`config.mk`:
```
export PLATFORM = asap7
export DESIGN_NAME = mc_cpu_ctrl
export DESIGN_NICKNAME = d
export VERILOG_FILES = /design/src/rtl/mc_cpu_ctrl.sv
export SDC_FILE = /design/constraint.sdc
export NUM_CORES = 1
export LEC_CHECK = 0
export ABC_AREA = 1
export BUFFER_PORTS_ARGS = -buffer_cell BUFx4_ASAP7_75t_R
export CAP_MARGIN = 40
export CORE_MARGIN = 1.5
export CORE_UTILIZATION = 47
export CORNER = TC
export CTS_BUF_LIST = BUFx8_ASAP7_75t_R
export DETAILED_ROUTE_END_ITERATION = 12
export GPL_ROUTABILITY_DRIVEN = 0
export PLACE_DENSITY_LB_ADDON = 0.25
export SETUP_SLACK_MARGIN = 2.0
export SLEW_MARGIN = 10
export SYNTH_ARGS = -nofsm -noshare
export SYNTH_HDL_FRONTEND = slang
export SYNTH_SLANG_ARGS = --single-unit
```
`constraint.sdc`:
```
# times in ps, capacitances in fF
create_clock -name clk -period 410 [get_ports clk]
set_clock_uncertainty 15 [all_clocks]
set_input_delay 41 -clock clk [delete_from_list [all_inputs] [get_ports clk]]
set_output_delay 41 -clock clk [all_outputs]
set_load 1 [all_outputs]
```
`src/rtl/mc_cpu_ctrl.sv`:
```
// Multi-cycle MIPS control sequencer: Moore FSM driving the shared datapath,
// with memory wait timeout, sticky fault flags and performance counters.
module mc_cpu_ctrl #(
  parameter int CNT_W   = 32,
  parameter int TIMEOUT = 15,
  parameter bit EN_ADDI = 1'b1
) (
  input  logic             clk,
  input  logic             reset,
  input  logic             run,
  input  logic [5:0]       opcode,
  input  logic             mem_ready,
  output logic             mem_req,
  output logic             mem_we,
  output logic             iord,
  output logic             ir_write,
  output logic             pc_write,
  output logic             pc_write_cond,
  output logic [1:0]       pc_src,
  output logic             alu_src_a,
  output logic [1:0]       alu_src_b,
  output logic [1:0]       alu_op,
  output logic             reg_dst,
  output logic             reg_write,
  output logic             mem_to_reg,
  output logic [3:0]       state,
  output logic             illegal,
  output logic             timeout,
  output logic [CNT_W-1:0] instr_count,
  output logic [CNT_W-1:0] cycle_count
);

  typedef enum logic [3:0] {
    S_FETCH  = 4'd0,  S_DECODE = 4'd1,  S_MEMADR = 4'd2,  S_MEMRD  = 4'd3,
    S_MEMWB  = 4'd4,  S_MEMWR  = 4'd5,  S_EXEC   = 4'd6,  S_ALUWB  = 4'd7,
    S_BRANCH = 4'd8,  S_JUMP   = 4'd9,  S_ADDIEX = 4'd10, S_ADDIWB = 4'd11,
    S_HALT   = 4'd15
  } state_t;

  localparam logic [7:0] WAIT_LAST = 8'(TIMEOUT - 1);

  state_t           state_q, state_d;
  logic [7:0]       wait_q, wait_d;
  logic             illegal_q, illegal_d;
  logic             timeout_q, timeout_d;
  logic [CNT_W-1:0] icnt_q, icnt_d;
  logic [CNT_W-1:0] ccnt_q, ccnt_d;
  logic             init_q, init_d;
  logic             retire;

  always_comb begin
    state_d       = state_q;
    wait_d        = wait_q;
    illegal_d     = illegal_q;
    timeout_d     = timeout_q;
    icnt_d        = icnt_q;
    ccnt_d        = ccnt_q;
    init_d        = 1'b0;
    retire        = 1'b0;
    mem_req       = 1'b0;
    mem_we        = 1'b0;
    iord          = 1'b0;
    ir_write      = 1'b0;
    pc_write      = 1'b0;
    pc_write_cond = 1'b0;
    pc_src        = 2'd0;
    alu_src_a     = 1'b0;
    alu_src_b     = 2'd0;
    alu_op        = 2'd0;
    reg_dst       = 1'b0;
    reg_write     = 1'b0;
    mem_to_reg    = 1'b0;

    if (run && state_q != S_HALT) ccnt_d = ccnt_q + CNT_W'(1);

    // The first cycle out of reset is a quiet cycle: no outputs, no transition.
    if (reset && !init_q) begin
      unique case (state_q)
        S_FETCH: if (run) begin
          mem_req   = 1'b1;
          alu_src_b = 2'd1;
          if (mem_ready) begin
            ir_write = 1'b1;
            pc_write = 1'b1;
            state_d  = S_DECODE;
          end
        end
        S_DECODE: begin
          alu_src_b = 2'd3;
          case (opcode)
            6'h23, 6'h2B: state_d = S_MEMADR;
            6'h00:        state_d = S_EXEC;
            6'h04:        state_d = S_BRANCH;
            6'h02:        state_d = S_JUMP;
            6'h08: begin
              if (EN_ADDI) state_d = S_ADDIEX;
              else begin
                illegal_d = 1'b1;
                state_d   = S_FETCH;
              end
            end
            default: begin
              illegal_d = 1'b1;
              state_d   = S_FETCH;
            end
          endcase
        end
        S_MEMADR: begin
          alu_src_a = 1'b1;
          alu_src_b = 2'd2;
          state_d   = (opcode == 6'h23) ? S_MEMRD : S_MEMWR;
        end
        S_MEMRD: begin
          mem_req = 1'b1;
          iord    = 1'b1;
          if (mem_ready) state_d = S_MEMWB;
        end
        S_MEMWB: begin
          reg_write  = 1'b1;
          mem_to_reg = 1'b1;
          retire     = 1'b1;
          state_d    = S_FETCH;
        end
        S_MEMWR: begin
          mem_req = 1'b1;
          mem_we  = 1'b1;
          iord    = 1'b1;
          if (mem_ready) begin
            retire  = 1'b1;
            state_d = S_FETCH;
          end
        end
        S_EXEC: begin
          alu_src_a = 1'b1;
          alu_op    = 2'd2;
          state_d   = S_ALUWB;
        end
        S_ALUWB: begin
          reg_write = 1'b1;
          reg_dst   = 1'b1;
          retire    = 1'b1;
          state_d   = S_FETCH;
        end
        S_BRANCH: begin
          alu_src_a     = 1'b1;
          alu_op        = 2'd1;
          pc_write_cond = 1'b1;
          pc_src        = 2'd1;
          retire        = 1'b1;
          state_d       = S_FETCH;
        end
        S_JUMP: begin
          pc_write = 1'b1;
          pc_src   = 2'd2;
          retire   = 1'b1;
          state_d  = S_FETCH;
        end
        S_ADDIEX: begin
          alu_src_a = 1'b1;
          alu_src_b = 2'd2;
          state_d   = S_ADDIWB;
        end
        S_ADDIWB: begin
          reg_write = 1'b1;
          retire    = 1'b1;
          state_d   = S_FETCH;
        end
        default: state_d = S_HALT;
      endcase

      // A ready in the last allowed cycle still completes the access.
      if (mem_req) begin
        if (mem_ready)                wait_d = 8'd0;
        else if (wait_q == WAIT_LAST) begin
          timeout_d = 1'b1;
          state_d   = S_HALT;
        end else                      wait_d = wait_q + 8'd1;
      end
      if (state_d != state_q) wait_d = 8'd0;
      if (retire) icnt_d = icnt_q + CNT_W'(1);
    end
  end

  always_ff @(posedge clk) begin
    if (!reset) begin
      state_q   <= S_FETCH;
      wait_q    <= 8'd0;
      illegal_q <= 1'b0;
      timeout_q <= 1'b0;
      icnt_q    <= '0;
      ccnt_q    <= '0;
      init_q    <= 1'b1;
    end else begin
      state_q   <= state_d;
      wait_q    <= wait_d;
      illegal_q <= illegal_d;
      timeout_q <= timeout_d;
      icnt_q    <= icnt_d;
      ccnt_q    <= ccnt_d;
      init_q    <= init_d;
    end
  end

  assign state       = state_q;
  assign illegal     = illegal_q;
  assign timeout     = timeout_q;
  assign instr_count = icnt_q;
  assign cycle_count = ccnt_q;

endmodule

```
Yosys cells after proc, flatten, opt, wreduce, memory -nomap -nowiden --
Cells that the tools add are included.
Word-level totals: output and inout bits 86, bits of input ports 10, memory bits (read-only) 0, bits in registers 79, memory bits (writable) 0, word-level logic and storage cells 98, latch bits 0, memories 0
Cells by class: shift operators 0, $lt $le $gt $ge 0, equal/unequal tests 20, bitwise operators 2, reduce and logical (&&, ||, !) cells 17, divide/modulo/power cells 0, mux-type cells 49, $mul 0, add/subtract/negate cells 3
Operators with widths (number):
- adder 32 x 1 -> 32 bit, second input constant | 2
- two-way mux 4 bit | 8
- two-way mux 8 bit | 4
- case mux 4 bit (8 select lines) | 1
- two-way mux 1 bit | 25
- case mux 4 bit (5 select lines) | 1
- equality test 4 x 3 -> 1 bit, second input constant | 4
- equality test 4 bit, second input constant | 4
- equality test 6 bit, second input constant | 2
- adder 8 x 1 -> 8 bit, second input constant | 1
- equality test 4 x 2 -> 1 bit, second input constant | 2
- equality test 8 x 4 -> 1 bit, second input constant | 1
- case mux 2 bit (2 select lines) | 2
- equality test 6 x 2 -> 1 bit, second input constant | 1
- equality test 6 x 3 -> 1 bit, second input constant | 1
- equality test 6 x 4 -> 1 bit, second input constant | 1
- zero test 6 bit | 1
- two-way mux 2 bit | 3
- case mux 1 bit (2 select lines) | 3
- case mux 2 bit (3 select lines) | 1
- AND reduction 3 bit | 2
- OR reduction 2 bit | 3
- OR reduction 6 bit | 1
- OR reduction 5 bit | 1
- other kinds (14) | 16

Longest topological paths before layout --
Gate-level depths: netlist of run 1.
depth after elaboration 11, depth in mapped cells 16, depth with buffers taken out 15

Worst setup path after synthesis of run 1 --
Ideal clock, no wire load.
path kind flip-flop to flip-flop, start point register state_q[2], in the netlist state[2], end point register wait_q[3], buffers on the path 1, clock period less this slack 373.3 ps, cell stages (with the launch flop) 15, data arrival time 336.7 ps, library setup time 21.6 ps, setup slack 36.7 ps, required time 373.4 ps, cell sequence DFFHQNx1 > BUFx6f > NAND2x2 > NOR2x2 > NOR2x2 > NAND2x2 > AOI21x1 > NAND3x1 > NAND2x1 > NOR2x1 > INVx2 > NOR2x1 > AOI21x1 > NAND2x1 > AOI21x1
On the way: word-level cells in the longest chain between the ends 10, elaborated cells between the ends (all ways) 30, classes of those cells eq/ne: 13; mux: 12; reduce/logical: 5
Ends and longest elaborated chain:
- start, declared | RTL line 42 | state_t state_q, state_d;
- start signal, assigned | RTL line 194 | state_q <= state_d;
- equality test 4 bit, or another cell as far along | RTL line 78 | unique case (state_q)
- OR reduction 5 bit (no source line) or two-way mux 4 bit (tied branches)
- case mux 4 bit (8 select lines) | RTL line 78
- two-way mux 4 bit | RTL line 174 | else if (wait_q == WAIT_LAST) begin
- two-way mux 4 bit | RTL line 173 | if (mem_ready) wait_d = 8'd0;
- two-way mux 4 bit | RTL line 172 | if (mem_req) begin
- two-way mux 4 bit | RTL line 77 | if (reset && !init_q) begin
- inequality test 4 bit | RTL line 179 | if (state_d != state_q) wait_d = 8'd0;
- inequality test 3 x 2 -> 1 bit (no source line) or nonzero test 2 bit (tied branches)
- AND reduction 3 bit (no source line)
- end signal, assigned | RTL line 195 | wait_q <= wait_d;
- end, declared | RTL line 43 | logic [7:0] wait_q, wait_d;
Several ways; a longest one is shown, not always the timed one. The select of a mux whose other input is x is not followed. A chain may end at the register's enable or synchronous reset.

Final worst setup path of run 1 --
start point register state_q[3], in the netlist state[3], end point register icnt_q[14], in the netlist instr_count[14]
On the way: word-level cells in the longest chain between the ends 5, elaborated cells between the ends (all ways) 10, classes of those cells eq/ne: 6; mux: 2; reduce/logical: 2
Ends and longest elaborated chain:
- equality test 4 bit or equality test 4 x 3 -> 1 bit (tied branches) | RTL line 78
- OR reduction 5 bit (no source line)
- case mux 1 bit (2 select lines) * | RTL line 78
- two-way mux 1 bit * | RTL line 77
- AND reduction 2 bit (no source line) *
- end signal, assigned | RTL line 198 | icnt_q <= icnt_d;
- end, declared | RTL line 46 | logic [CNT_W-1:0] icnt_q, icnt_d;
Every way passes the cells marked *; elsewhere a longest branch is shown, timed or not. The select of a mux whose other input is x is not followed.

==> results of run 1 <==
## cells in the mapped netlist (7+ instances only)
cell type,n
INVx2,7
NOR2x2,8
XOR2x2,20
INVx1,103
NOR2x1,111
AND4x1,17
OA21x2,25
NOR3x1,10
OAI21x1,29
NAND2x1,68
AOI21x1,34
AND2x2,36
DFFHQNx1,79
AO21x1,35
AND3x1,66
BUFx2,13
NAND3x1,12
## final cells by class
| class | count | area (sq um) |
|---|---|---|
| flip-flops and latches | 79 | 23.1 |
| clock buffers | 11 | 1.92 |
| repair buffers | 116 | 12.0 |
| fillers | 942 | 74.0 |
| multi-input cells | 496 | 50.8 |
| well taps | 96 | 2.80 |
| clock inverters | 5 | 0.277 |
| inverters | 112 | 5.15 |
## critical path: stages, from the launching register on
cell      delay (ps)
DFFHQNx2          78
NAND2x2           35
NOR2x2            31
NOR2x2            21
NAND2x2           15
AOI21x1           19
NAND3x1           17
AND2x4            29
NOR2x2            16
BUFx4f            35
AND4x1            42
OA21x2            26
## cells by family (layout without fill, tap and decap cells)
kind of cell           Yosys count  in the layout  share of synthesized area, %
AND/OR/NAND/NOR                348            348                          41.6
buffers and inverters          135            244                          9.59
AO/OA/AOI/OAI                  127            127                          16.5
flip-flops                      79             79                          28.2
XOR/XNOR                        21             21                          4.13
## metal layers
layer / vias up / share of wire, %
M3: 279 / 51
M2: 3288 / 38
M1: 2479 / -
M5: 0 / 3.4
M4: 82 / 7.1
M6: 0 / 0
M7: - / 0
## stage by stage
| stage | hold slack [ps] | cells |
|---|---|---|
| floorplan | 36.4 | 710 |
| finish | 12.6 | 915 |
| global placement | 37.9 | 894 |
| detailed placement | 38.4 | 894 |
| global route | 11.1 | 915 |
| CTS | 10.9 | 911 |
## state kept, by name, indices dropped and copies added, names as in the netlist
| signal | count |
|---|---|
| init_q | 1 |
| cycle_count | 32 |
| instr_count | 32 |
| illegal | 1 |
| timeout | 1 |
| wait_q | 8 |
| state | 4 |
## power breakdown
group | total (uW) | switching, uW | leakage [uW] | internal, uW
logic | 85.5 | 52.6 | 0.0767 | 32.8
clock network | 174 | 80.4 | 0.00286 | 93.6
registers | 237 | 4.14 | 0.0174 | 233
total | 497 | 137 | 0.0970 | 359
## cells in the final DEF, fill, tap and decap left out, types with 2 or more instances in the layout
cell | Yosys | routed
INVx1 | 103 | 103
BUFx3 | 1 | 12
OA211x2 | 3 | 3
OAI21x1 | 29 | 29
BUFx6f | 6 | 6
OA21x2 | 25 | 25
AOI21x1 | 34 | 34
NAND2x2 | 5 | 6
AND5x1 | 5 | 5
NOR3x1 | 10 | 10
OR3x1 | 5 | 5
NAND3x1 | 12 | 12
BUFx8 | 0 | 11
NAND2x1 | 68 | 67
AND2x4 | 2 | 2
BUFx4 | 0 | 95
AND2x2 | 36 | 36
XOR2x2 | 20 | 20
INVx2 | 7 | 12
AO21x1 | 35 | 35
NAND3x2 | 2 | 2
AND3x1 | 66 | 66
AND4x1 | 17 | 17
DFFHQNx1 | 79 | 78
NOR2x2 | 8 | 8
NOR2x1 | 111 | 111
## how the worst max path moves through the flow
stage,start,end,slack (ps)
5_1_grt,state[1]$_SDFFE_PN0P_,instr_count[22]$_SDFFE_PN0P_,-2
3_5_place_dp,state[3]$_SDFFE_PN0P_,instr_count[14]$_SDFFE_PN0P_,-4
6_report,state[3]$_SDFFE_PN0P_,instr_count[14]$_SDFFE_PN0P_,10
4_1_cts,state[3]$_SDFFE_PN0P_,instr_count[14]$_SDFFE_PN0P_,5
3_3_place_gp,state[3]$_SDFFE_PN0P_,instr_count[14]$_SDFFE_PN0P_,4
2_1_floorplan,state[2]$_SDFFE_PN0P_,wait_q[3]$_SDFFE_PN0P_,37
## repair_timing
action,CTS,global route
pin swaps,0,3
endpoints found under the setup margin,1,14
setup buffers,0,4
hold buffers,1,0
resized for setup,2,1
hold endpoints to repair,1,0
==> results by group, run 1 <==
Critical path
  – Flop2flop setup slack: between 10 and 15 ps
  – Crit start category: register
  – Worst setup EP type: register
  – RR Endpoint: instr_count[14]$_SDFFE_PN0P_
  – Arr. time, crit path: about 430 ps
  – Setup CP Type: register to register
  – FF-to-FF Start: state[3]$_SDFFE_PN0P_
  – Reg2reg path depth: 11
  – Worst-path fanout max: 17
  – Worst Path Required: between 400 and 500 ps

Placed design
  – Port bufs: 95
  – Post-DP HPWL: around 1.3 mm
  – Placed Area: roughly 93 sq um
  – Pre-CTS WS: -4.08 ps

Route
  – WL/cell: about 1.9 um
  – Final WL: 1.70 mm
  – Post-DRT Antenna Nets: 0
  – M2 Wirelength: 651 um
  – WL M3: between 800 and 900 um
  – M4 WL: around 120 um
  – Vias: 6128
  – Via density: 6.70
  – DRC Markers: 0
  – DRT iter0 DRCs: roughly 110
  – Router iterations before antenna repair: 2

Final layout
  – Fraction of layout cells with a size suffix above 1: between 30% and 40%
  – # diodes: 0
  – Area Overhead vs Synth: 17.6%
  – Final net count: 824
  – Core Util, Final: between 50% and 60%
  – Cell area after layout: between 90 and 100 sq um

Synthesis
  – Synth unique cells: 31
  – Synthesis-stage register bit count: 79
  – Seq/Total Area, Yosys: ~28%
  – Async set-reset flop share out of synthesis: 0%
  – Syn_area_per_cell: 0.115 sq um
  – Synth top area share: ~28%
  – Biggest area consumer among synthesized cells: DFFHQNx1
  – Ys Warns: 1
  – Syn Std Cell Area: 81.6 sq um
  – Syn_nets: between 700 and 800
  – Synth Instances: just over 700
  – Ys flop type: DFFHQNx1
  – Top post-synthesis cells by area: DFFHQNx1, NOR2x1, NAND2x1

Floorplanning
  – Die width: about 16 um
  – Top Ports: 96
  – Die Ht: about 16 um
  – Die area: 262 sq um
  – CORE AREA: approximately 170 sq um
  – Num rows: 48
  – Initial core utilization: between 40 and 50%

Timing
  – Max Clk Rate: roughly 2500 MHz
  – Worst-Margin Slew: roughly 160 ps
  – Worst setup margin: 10.2 ps
  – Hold Violations, Final: 0
  – Setup violators final: 0
  – Setup TNS: 0 ps
  – Max transition margin: 50.4%
  – Period utilisation layout: between 90% and 100%
  – Slew Limit Fails: 0
  – RSZ-0062 raised after global routing: yes
  – Final min period: roughly 400 ps

Run
  – Max Cap Viol: 0

Clocking
  – CTS buffer count: 9
  – Clk Latency, worst-skew pair: between 50 and 60 ps
  – H-tree depth: 3
  – Number of clock sinks: between 70 and 80
  – Clock Path Buffers: 2
  – Clk root buf: BUFx8
  – CTS tree: built
  – Clock transition at the registers of the reported paths: around 15 ps

Pwr
  – PD cells: roughly 5200 nW/um^2
  – Total power: 497 uW
  – P_leak: between 0.09 and 0.1 uW
  – Maximum vdd drop: approximately 2.2 mV

Global route
  – Tot GR Track Use: under 10%
  – GR Util M4: about 1.9%
  – First-pass GRT wire length: between 2 and 3 mm
  – M2 usage: between 10% and 20%
  – GR peak layer: M2
  – GRT M3 Usage: between 10% and 20%
  – Largest net degree at the start of global routing: 48
  – Aggregate global routing overflow: 0
  – Vias in the first global route: between 5k and 6k

Outcome
  – Status: finished clean

Min path
  – Hold Path Sink: init_q$_DFF_P_
  – Hold Path Origin: reset
  – Hold path depth: 3
  – Worst hold-check path type: primary input to register
No activity file was read; power rests on OpenSTA's default activity.
==> inputs of run 2 (changes only) <==
--- a/config.mk
+++ b/config.mk
@@ -6,13 +6,13 @@
 export NUM_CORES = 1
 export LEC_CHECK = 0
 export ABC_AREA = 1
-export BUFFER_PORTS_ARGS = -buffer_cell BUFx4_ASAP7_75t_R
 export CAP_MARGIN = 40
 export CORE_MARGIN = 1.5
 export CORE_UTILIZATION = 47
 export CORNER = TC
 export CTS_BUF_LIST = BUFx8_ASAP7_75t_R
 export DETAILED_ROUTE_END_ITERATION = 12
+export DONT_BUFFER_PORTS = 1
 export GPL_ROUTABILITY_DRIVEN = 0
 export PLACE_DENSITY_LB_ADDON = 0.25
 export SETUP_SLACK_MARGIN = 2.0
==> run 2 against run 1 <==
Sequential power is essentially flat. Via count decreased by 5.7%. Combinational power shrank 8.0%. Hold slack better by 2.8 ps. Highest routed layer unchanged. Global-route usage fell by 0.16 points. Non-clock buffer count down 94. Flip-flop and latch count did not move. Critical path depth up 1. Die area unchanged. Final cell count decreased by 10%.
==> results by group, run 2 (synthesis results as in run 1) <==
Outcome
  – Status: finished clean

Min path
  – Hold Path Sink: cycle_count[13]$_SDFFE_PN0P_
  – Hold Path Origin: reset
  – Worst hold-check path type: primary input to register
  – Hold path depth: 2

Route
  – WL/cell: 2.04 um
  – Router iterations before antenna repair: 4
  – Post-DRT Antenna Nets: 0
  – DRC Markers: 0
  – DRT iter0 DRCs: between 100 and 150
  – Via density: approximately 7.0
  – Vias: ~5.8k
  – Final WL: ~1.7 mm

Clocking
  – Clock Path Buffers: 2
  – Clock transition at the registers of the reported paths: roughly 17 ps
  – H-tree depth: 3
  – CTS buffer count: 9
  – Clk Latency, worst-skew pair: between 50 and 60 ps
  – Number of clock sinks: between 70 and 80
  – CTS tree: built
  – Clk root buf: BUFx8

Critical path
  – Worst-path fanout max: 13
  – Flop2flop setup slack: roughly 12 ps
  – Arr. time, crit path: 421 ps
  – RR Endpoint: instr_count[29]$_SDFFE_PN0P_
  – Setup CP Type: register to register
  – Crit start category: register
  – FF-to-FF Start: state[2]$_SDFFE_PN0P_
  – Worst Path Required: ~430 ps
  – Worst setup EP type: register
  – Reg2reg path depth: 12

Final layout
  – Fraction of layout cells with a size suffix above 1: about a fifth
  – Cell area after layout: ~86 sq um
  – Fill cell count: about 900
  – Final net count: 730
  – Most common cell after layout, fill and taps aside: NOR2x1
  – # diodes: 0
  – Commonest cells after routing, fill and taps aside: NOR2x1, INVx1, DFFHQNx1
  – Core Util, Final: 50.8%
  – Area Overhead vs Synth: 5.79%

Placed design
  – Placed Area: between 80 and 90 sq um
  – Port bufs: 0
  – Post-DP HPWL: 1.29 mm

Timing
  – Slew Limit Fails: 0
  – Max Clk Rate: approximately 2500 MHz
  – Period utilisation layout: a little over nine tenths
  – Worst-Margin Slew: 221 ps
  – RSZ-0062 raised after global routing: yes
  – Setup violators final: 0
  – Hold Violations, Final: 0
  – Final min period: between 300 and 400 ps
  – Max transition margin: ~31%

Floorplanning
  – Die Ht: 16.2 um
  – Die area: about 260 sq um
  – Die width: between 15 and 20 um
  – CORE AREA: between 150 and 200 sq um
  – Top Ports: between 90 and 100
  – Initial core utilization: 48.0%
  – Num rows: 48

Pwr
  – PD cells: roughly 5600 nW/um^2
  – P_leak: a little under 0.08 uW
  – Total power: ~490 uW
  – Cell-internal power: 347 uW
  – Sw frac: about 28%
  – Combinational Power Share: 16.2%
  – Maximum vdd drop: about 1.6 mV
  – Reg power frac: between 40% and 50%
  – Psw: 137 uW
  – Clock share of power: 34.9%

Global route
  – Tot GR Track Use: 7.76%
  – First-pass GRT wire length: between 2 and 3 mm
  – Vias in the first global route: approximately 5.4k
  – Largest net degree at the start of global routing: 45
  – Aggregate global routing overflow: 0

Run
  – Max Cap Viol: 0
## run 2: worst max path at each step
stage / cells past startpoint / slack [ps] / from / to
CTS: 13 / 4 / state[2]$_SDFFE_PN0P_ / wait_q[4]$_SDFFE_PN0P_
global route: 12 / -2 / state[2]$_SDFFE_PN0P_ / instr_count[7]$_SDFFE_PN0P_
finish: 12 / 12 / state[2]$_SDFFE_PN0P_ / instr_count[29]$_SDFFE_PN0P_
floorplan: 14 / 37 / state[2]$_SDFFE_PN0P_ / wait_q[3]$_SDFFE_PN0P_
global placement: 13 / -3 / state[2]$_SDFFE_PN0P_ / wait_q[6]$_SDFFE_PN0P_
detailed placement: 13 / -5 / state[2]$_SDFFE_PN0P_ / wait_q[4]$_SDFFE_PN0P_
## run 2: what timing repair did
action                                  CTS  global route
endpoints found under the setup margin   11            20
pin swaps                                 0             4
endpoints found under the hold margin    44             0
gates resized for setup                   4             6
setup buffers                             2             5
hold buffers                              2             0
## run 2: layer usage
| layer | wire (um) | GRT usage (%) | up-vias |
|---|---|---|---|
| M5 | 75 | 2.29 | 0 |
| M4 | 155 | 3.04 | 85 |
| M7 | 0 | 0 | - |
| M6 | 0 | 0 | 0 |
| M3 | 810 | 16.0 | 306 |
| M2 | 632 | 16.4 | 3096 |
| M1 | - | - | 2290 |
## run 2: critical path, cell delays in order, from the launching register on
cell and delay [ps]:
DFFHQNx2 71, BUFx3 30, AND2x2 27, NAND2x2 26, NOR3x1 25, AOI21x1 23, NAND3x1 18, AND2x4 29
NOR2x2 18, BUFx4f 32, AND3x1 33, NOR2x1 14, NOR3x1 13
## run 2: metrics by stage
step	hold WS [ps]	std cells	setup WS, ps	TNS [ps]
CTS	14.0	815	4.03	0
floorplan	36.4	710	36.7	0
finish	15.3	820	11.9	0
detailed placement	36.4	796	-5.23	-26.3
global placement	35.9	796	-3.36	-16.2
global route	14.1	820	-1.74	-1.74
## run 2: power by group through the flow
stage | sequential (uW) | clock [uW] | combinational, uW
2_1_floorplan | 244 | 0 | 70.5
3_5_place_dp | 245 | 0 | 71.1
3_3_place_gp | 245 | 0 | 70.5
4_1_cts | 237 | 170 | 75.9
6_report | 237 | 169 | 78.7
5_1_grt | 237 | 178 | 82.6
## run 2: final cells by class
class                      instances  area, sq um  share of cell area [%]
multi-input combinational        496         50.9                    58.9
tap                               96         2.80                    3.24
clock inverter                     5        0.306                   0.354
inverter                         112         5.15                    5.96
clock buffer                      10         1.75                    2.03
timing repair buffer              22         2.39                    2.77
sequential                        79         23.1                    26.7
==> inputs of run 3 (changes only) <==
==> constraint.sdc (replaced) <==
# times in ps, capacitances in fF
create_clock -name clk -period 470 [get_ports clk]
set_clock_uncertainty 15 [all_clocks]
set_input_delay 47 -clock clk [delete_from_list [all_inputs] [get_ports clk]]
set_output_delay 47 -clock clk [all_outputs]
set_load 1 [all_outputs]
==> run 3 against run 2 <==
Critical path depth unchanged. Count of clock-buffer cells in the layout shrank 1. Setup slack improved by 28 ps. Cell area decreased by 1.9%. Register-to-register slack improved by 28 ps. Via count down 1.5%. Utilization fell by 0.94 points. Die area stayed put. Largest cell class unchanged. Hold slack improved by 4.5 ps. Largest power group unchanged.
==> results by group, run 3 (synthesis results as in run 1) <==
Pwr
  – P_leak: 0.0740 uW
  – PD cells: approximately 4900 nW/um^2
  – Maximum vdd drop: 2.05 mV

Critical path
  – CP startpoint: state[2]$_SDFFE_PN0P_
  – Worst setup EP type: register
  – CP Cell Sequence: INVx2 > NAND2x1 > NOR2x2 > NOR3x2 > NOR2x1 > NOR2x1 > XOR2x2 > NAND2x1 > NOR2x1 > AOI21x1 > OAI21x1 > NOR2x1
  – Worst-path fanout max: 8
  – Crit start category: register
  – CP bufs+invs: 1
  – Arr. time, crit path: around 460 ps
  – CP max stage delay: between 70 and 80 ps
  – FF-to-FF Start: state[2]$_SDFFE_PN0P_
  – Top delay family on crit path: simple AND/OR/NAND/NOR gates
  – Most used cell, CP: NOR2x1
  – Slowest CP cell: DFFHQNx1
  – Setup CP Type: register to register
  – Worst Path Required: about 500 ps

Timing
  – Hold Violations, Final: 0
  – Setup violators final: 0
  – Worst-Margin Slew: ~210 ps
  – Slew Limit Fails: 0
  – Fin Hold WS: 19.8 ps
  – Max Clk Rate: roughly 2300 MHz
  – RSZ-0062 raised after global routing: no
  – Final min period: 430 ps
  – Worst setup margin: 40.1 ps
  – Setup TNS: 0 ps
  – Max transition margin: a little over a third
  – Period utilisation layout: 91.5%

Placed design
  – Pre-CTS WS: around 43 ps
  – Placed cells: between 700 and 800
  – Post-DP HPWL: 1.28 mm
  – Port bufs: 0
  – Placed Area: ~83 sq um

Clocking
  – Clk Latency, worst-skew pair: around 55 ps
  – CTS buffer count: 9
  – CTS tree: built
  – H-tree depth: 3
  – Clk root buf: BUFx8
  – Clock transition at the registers of the reported paths: around 17 ps
  – Number of clock sinks: 79
  – Clock Path Buffers: 2
  – CTS resizes: 0

Route
  – DRC Markers: 0
  – DRT iter0 DRCs: 133
  – Final WL: about 1.7 mm
  – Vias: roughly 5.7k
  – Via density: around 7.0
  – Post-DRT Antenna Nets: 0
  – WL/cell: between 2 and 2.5 um
  – Router iterations before antenna repair: 4

Final layout
  – Fill cell count: just over 900
  – Area Overhead vs Synth: 3.82%
  – Finished Layout Cells: slightly above 800
  – Most common cell after layout, fill and taps aside: NOR2x1
  – FF/Latch Area: roughly 23 sq um
  – Area occupied by multi-input gates: between 50 and 60 sq um
  – Fraction of layout cells with a size suffix above 1: about a fifth
  – Final net count: around 720
  – Cell area after layout: 84.8 sq um
  – Commonest cells after routing, fill and taps aside: NOR2x1, INVx1, DFFHQNx1
  – # diodes: 0

Global route
  – First-pass GRT wire length: roughly 2.7 mm
  – M2 usage: between 10% and 20%
  – Vias in the first global route: 5356
  – GR Util M4: around 2.7%
  – Tot GR Track Use: around 7.7%
  – Aggregate global routing overflow: 0
  – GR peak layer: M2
  – GRT M3 Usage: about 16%
  – Largest net degree at the start of global routing: between 40 and 50

Run
  – Max Cap Viol: 0

Floorplanning
  – Die Ht: around 16 um
  – Die area: ~260 sq um
  – Num rows: between 40 and 50
  – Die width: 16.2 um
  – Initial core utilization: slightly below 50%
  – CORE AREA: between 150 and 200 sq um
  – Top Ports: 96

Min path
  – Hold Path Origin: mem_ready
  – Worst hold-check path type: primary input to register

Outcome
  – Status: finished clean
==> run 3: cell types whose count changed in the layout (fill, tap and decap cells not counted), moves of 2 or more <==
cell / previous run / this run
NAND2x1: 66 / 68
NAND2x2: 7 / 5
BUFx6f: 8 / 3
DFFHQNx2: 2 / 0
INVx3: 0 / 2
INVx5: 1 / 3
BUFx3: 11 / 4
DFFHQNx1: 77 / 79
INVx2: 11 / 9
==> run 3: repair_timing <==
item	CTS	global route
hold buffers	2	0
endpoints found under the hold margin	40	0
setup buffers	0	0
==> run 3: worst paths after layout <==
kind                            slack (ps)  cells after the start                           end
worst max-delay path                    40                     12        wait_q[4]$_SDFFE_PN0P_
worst min-delay path                    20                      5         state[0]$_SDFFE_PN0P_
worst max register to register          40                     12        wait_q[4]$_SDFFE_PN0P_
worst min register to register          38                      1  cycle_count[23]$_SDFFE_PN0P_
==> run 3: metal layers <==
layer  routed length (um)  share of wire, %  vias up
M1                      -                 -     2266
M2                    648                39     3069
M3                    805                48      271
M4                    145               8.7       84
M5                     68               4.1        0
M6                      0                 0        0
M7                      0                 0        -
==> run 3: worst reg2reg max path, stage by stage (launching register included) <==
cell,delay (ps)
DFFHQNx1,80
INVx2,31
NAND2x1,35
NOR2x2,31
NOR3x2,28
NOR2x1,33
NOR2x1,25
XOR2x2,31
NAND2x1,14
NOR2x1,13
AOI21x1,44
OAI21x1,22
NOR2x1,16
==> run 3: final cells by class <==
cell class	instances	area share, %
Multi-Input combinational cell	496	59.9
Sequential cell	79	27.2
Inverter	112	6.07
Tap cell	96	3.30
Clock buffer	9	1.86
Timing Repair Buffer	9	1.10
Clock inverter	7	0.585
==> run 3: through the flow <==
step	power, uW	utilization (%)
after floorplan	274	-
after global placement	274	48.5
after detailed placement	274	48.5
after CTS	420	49.8
after global routing	429	49.8
final	418	49.8
==> run 3: power by group <==
part / switching (uW) / leakage, uW / internal [uW] / total, uW
Sequential: 4.09 / 0.0174 / 203 / 207
Combinational: 42.3 / 0.0540 / 20.9 / 63.2
Clock: 76.8 / 0.00266 / 70.8 / 148
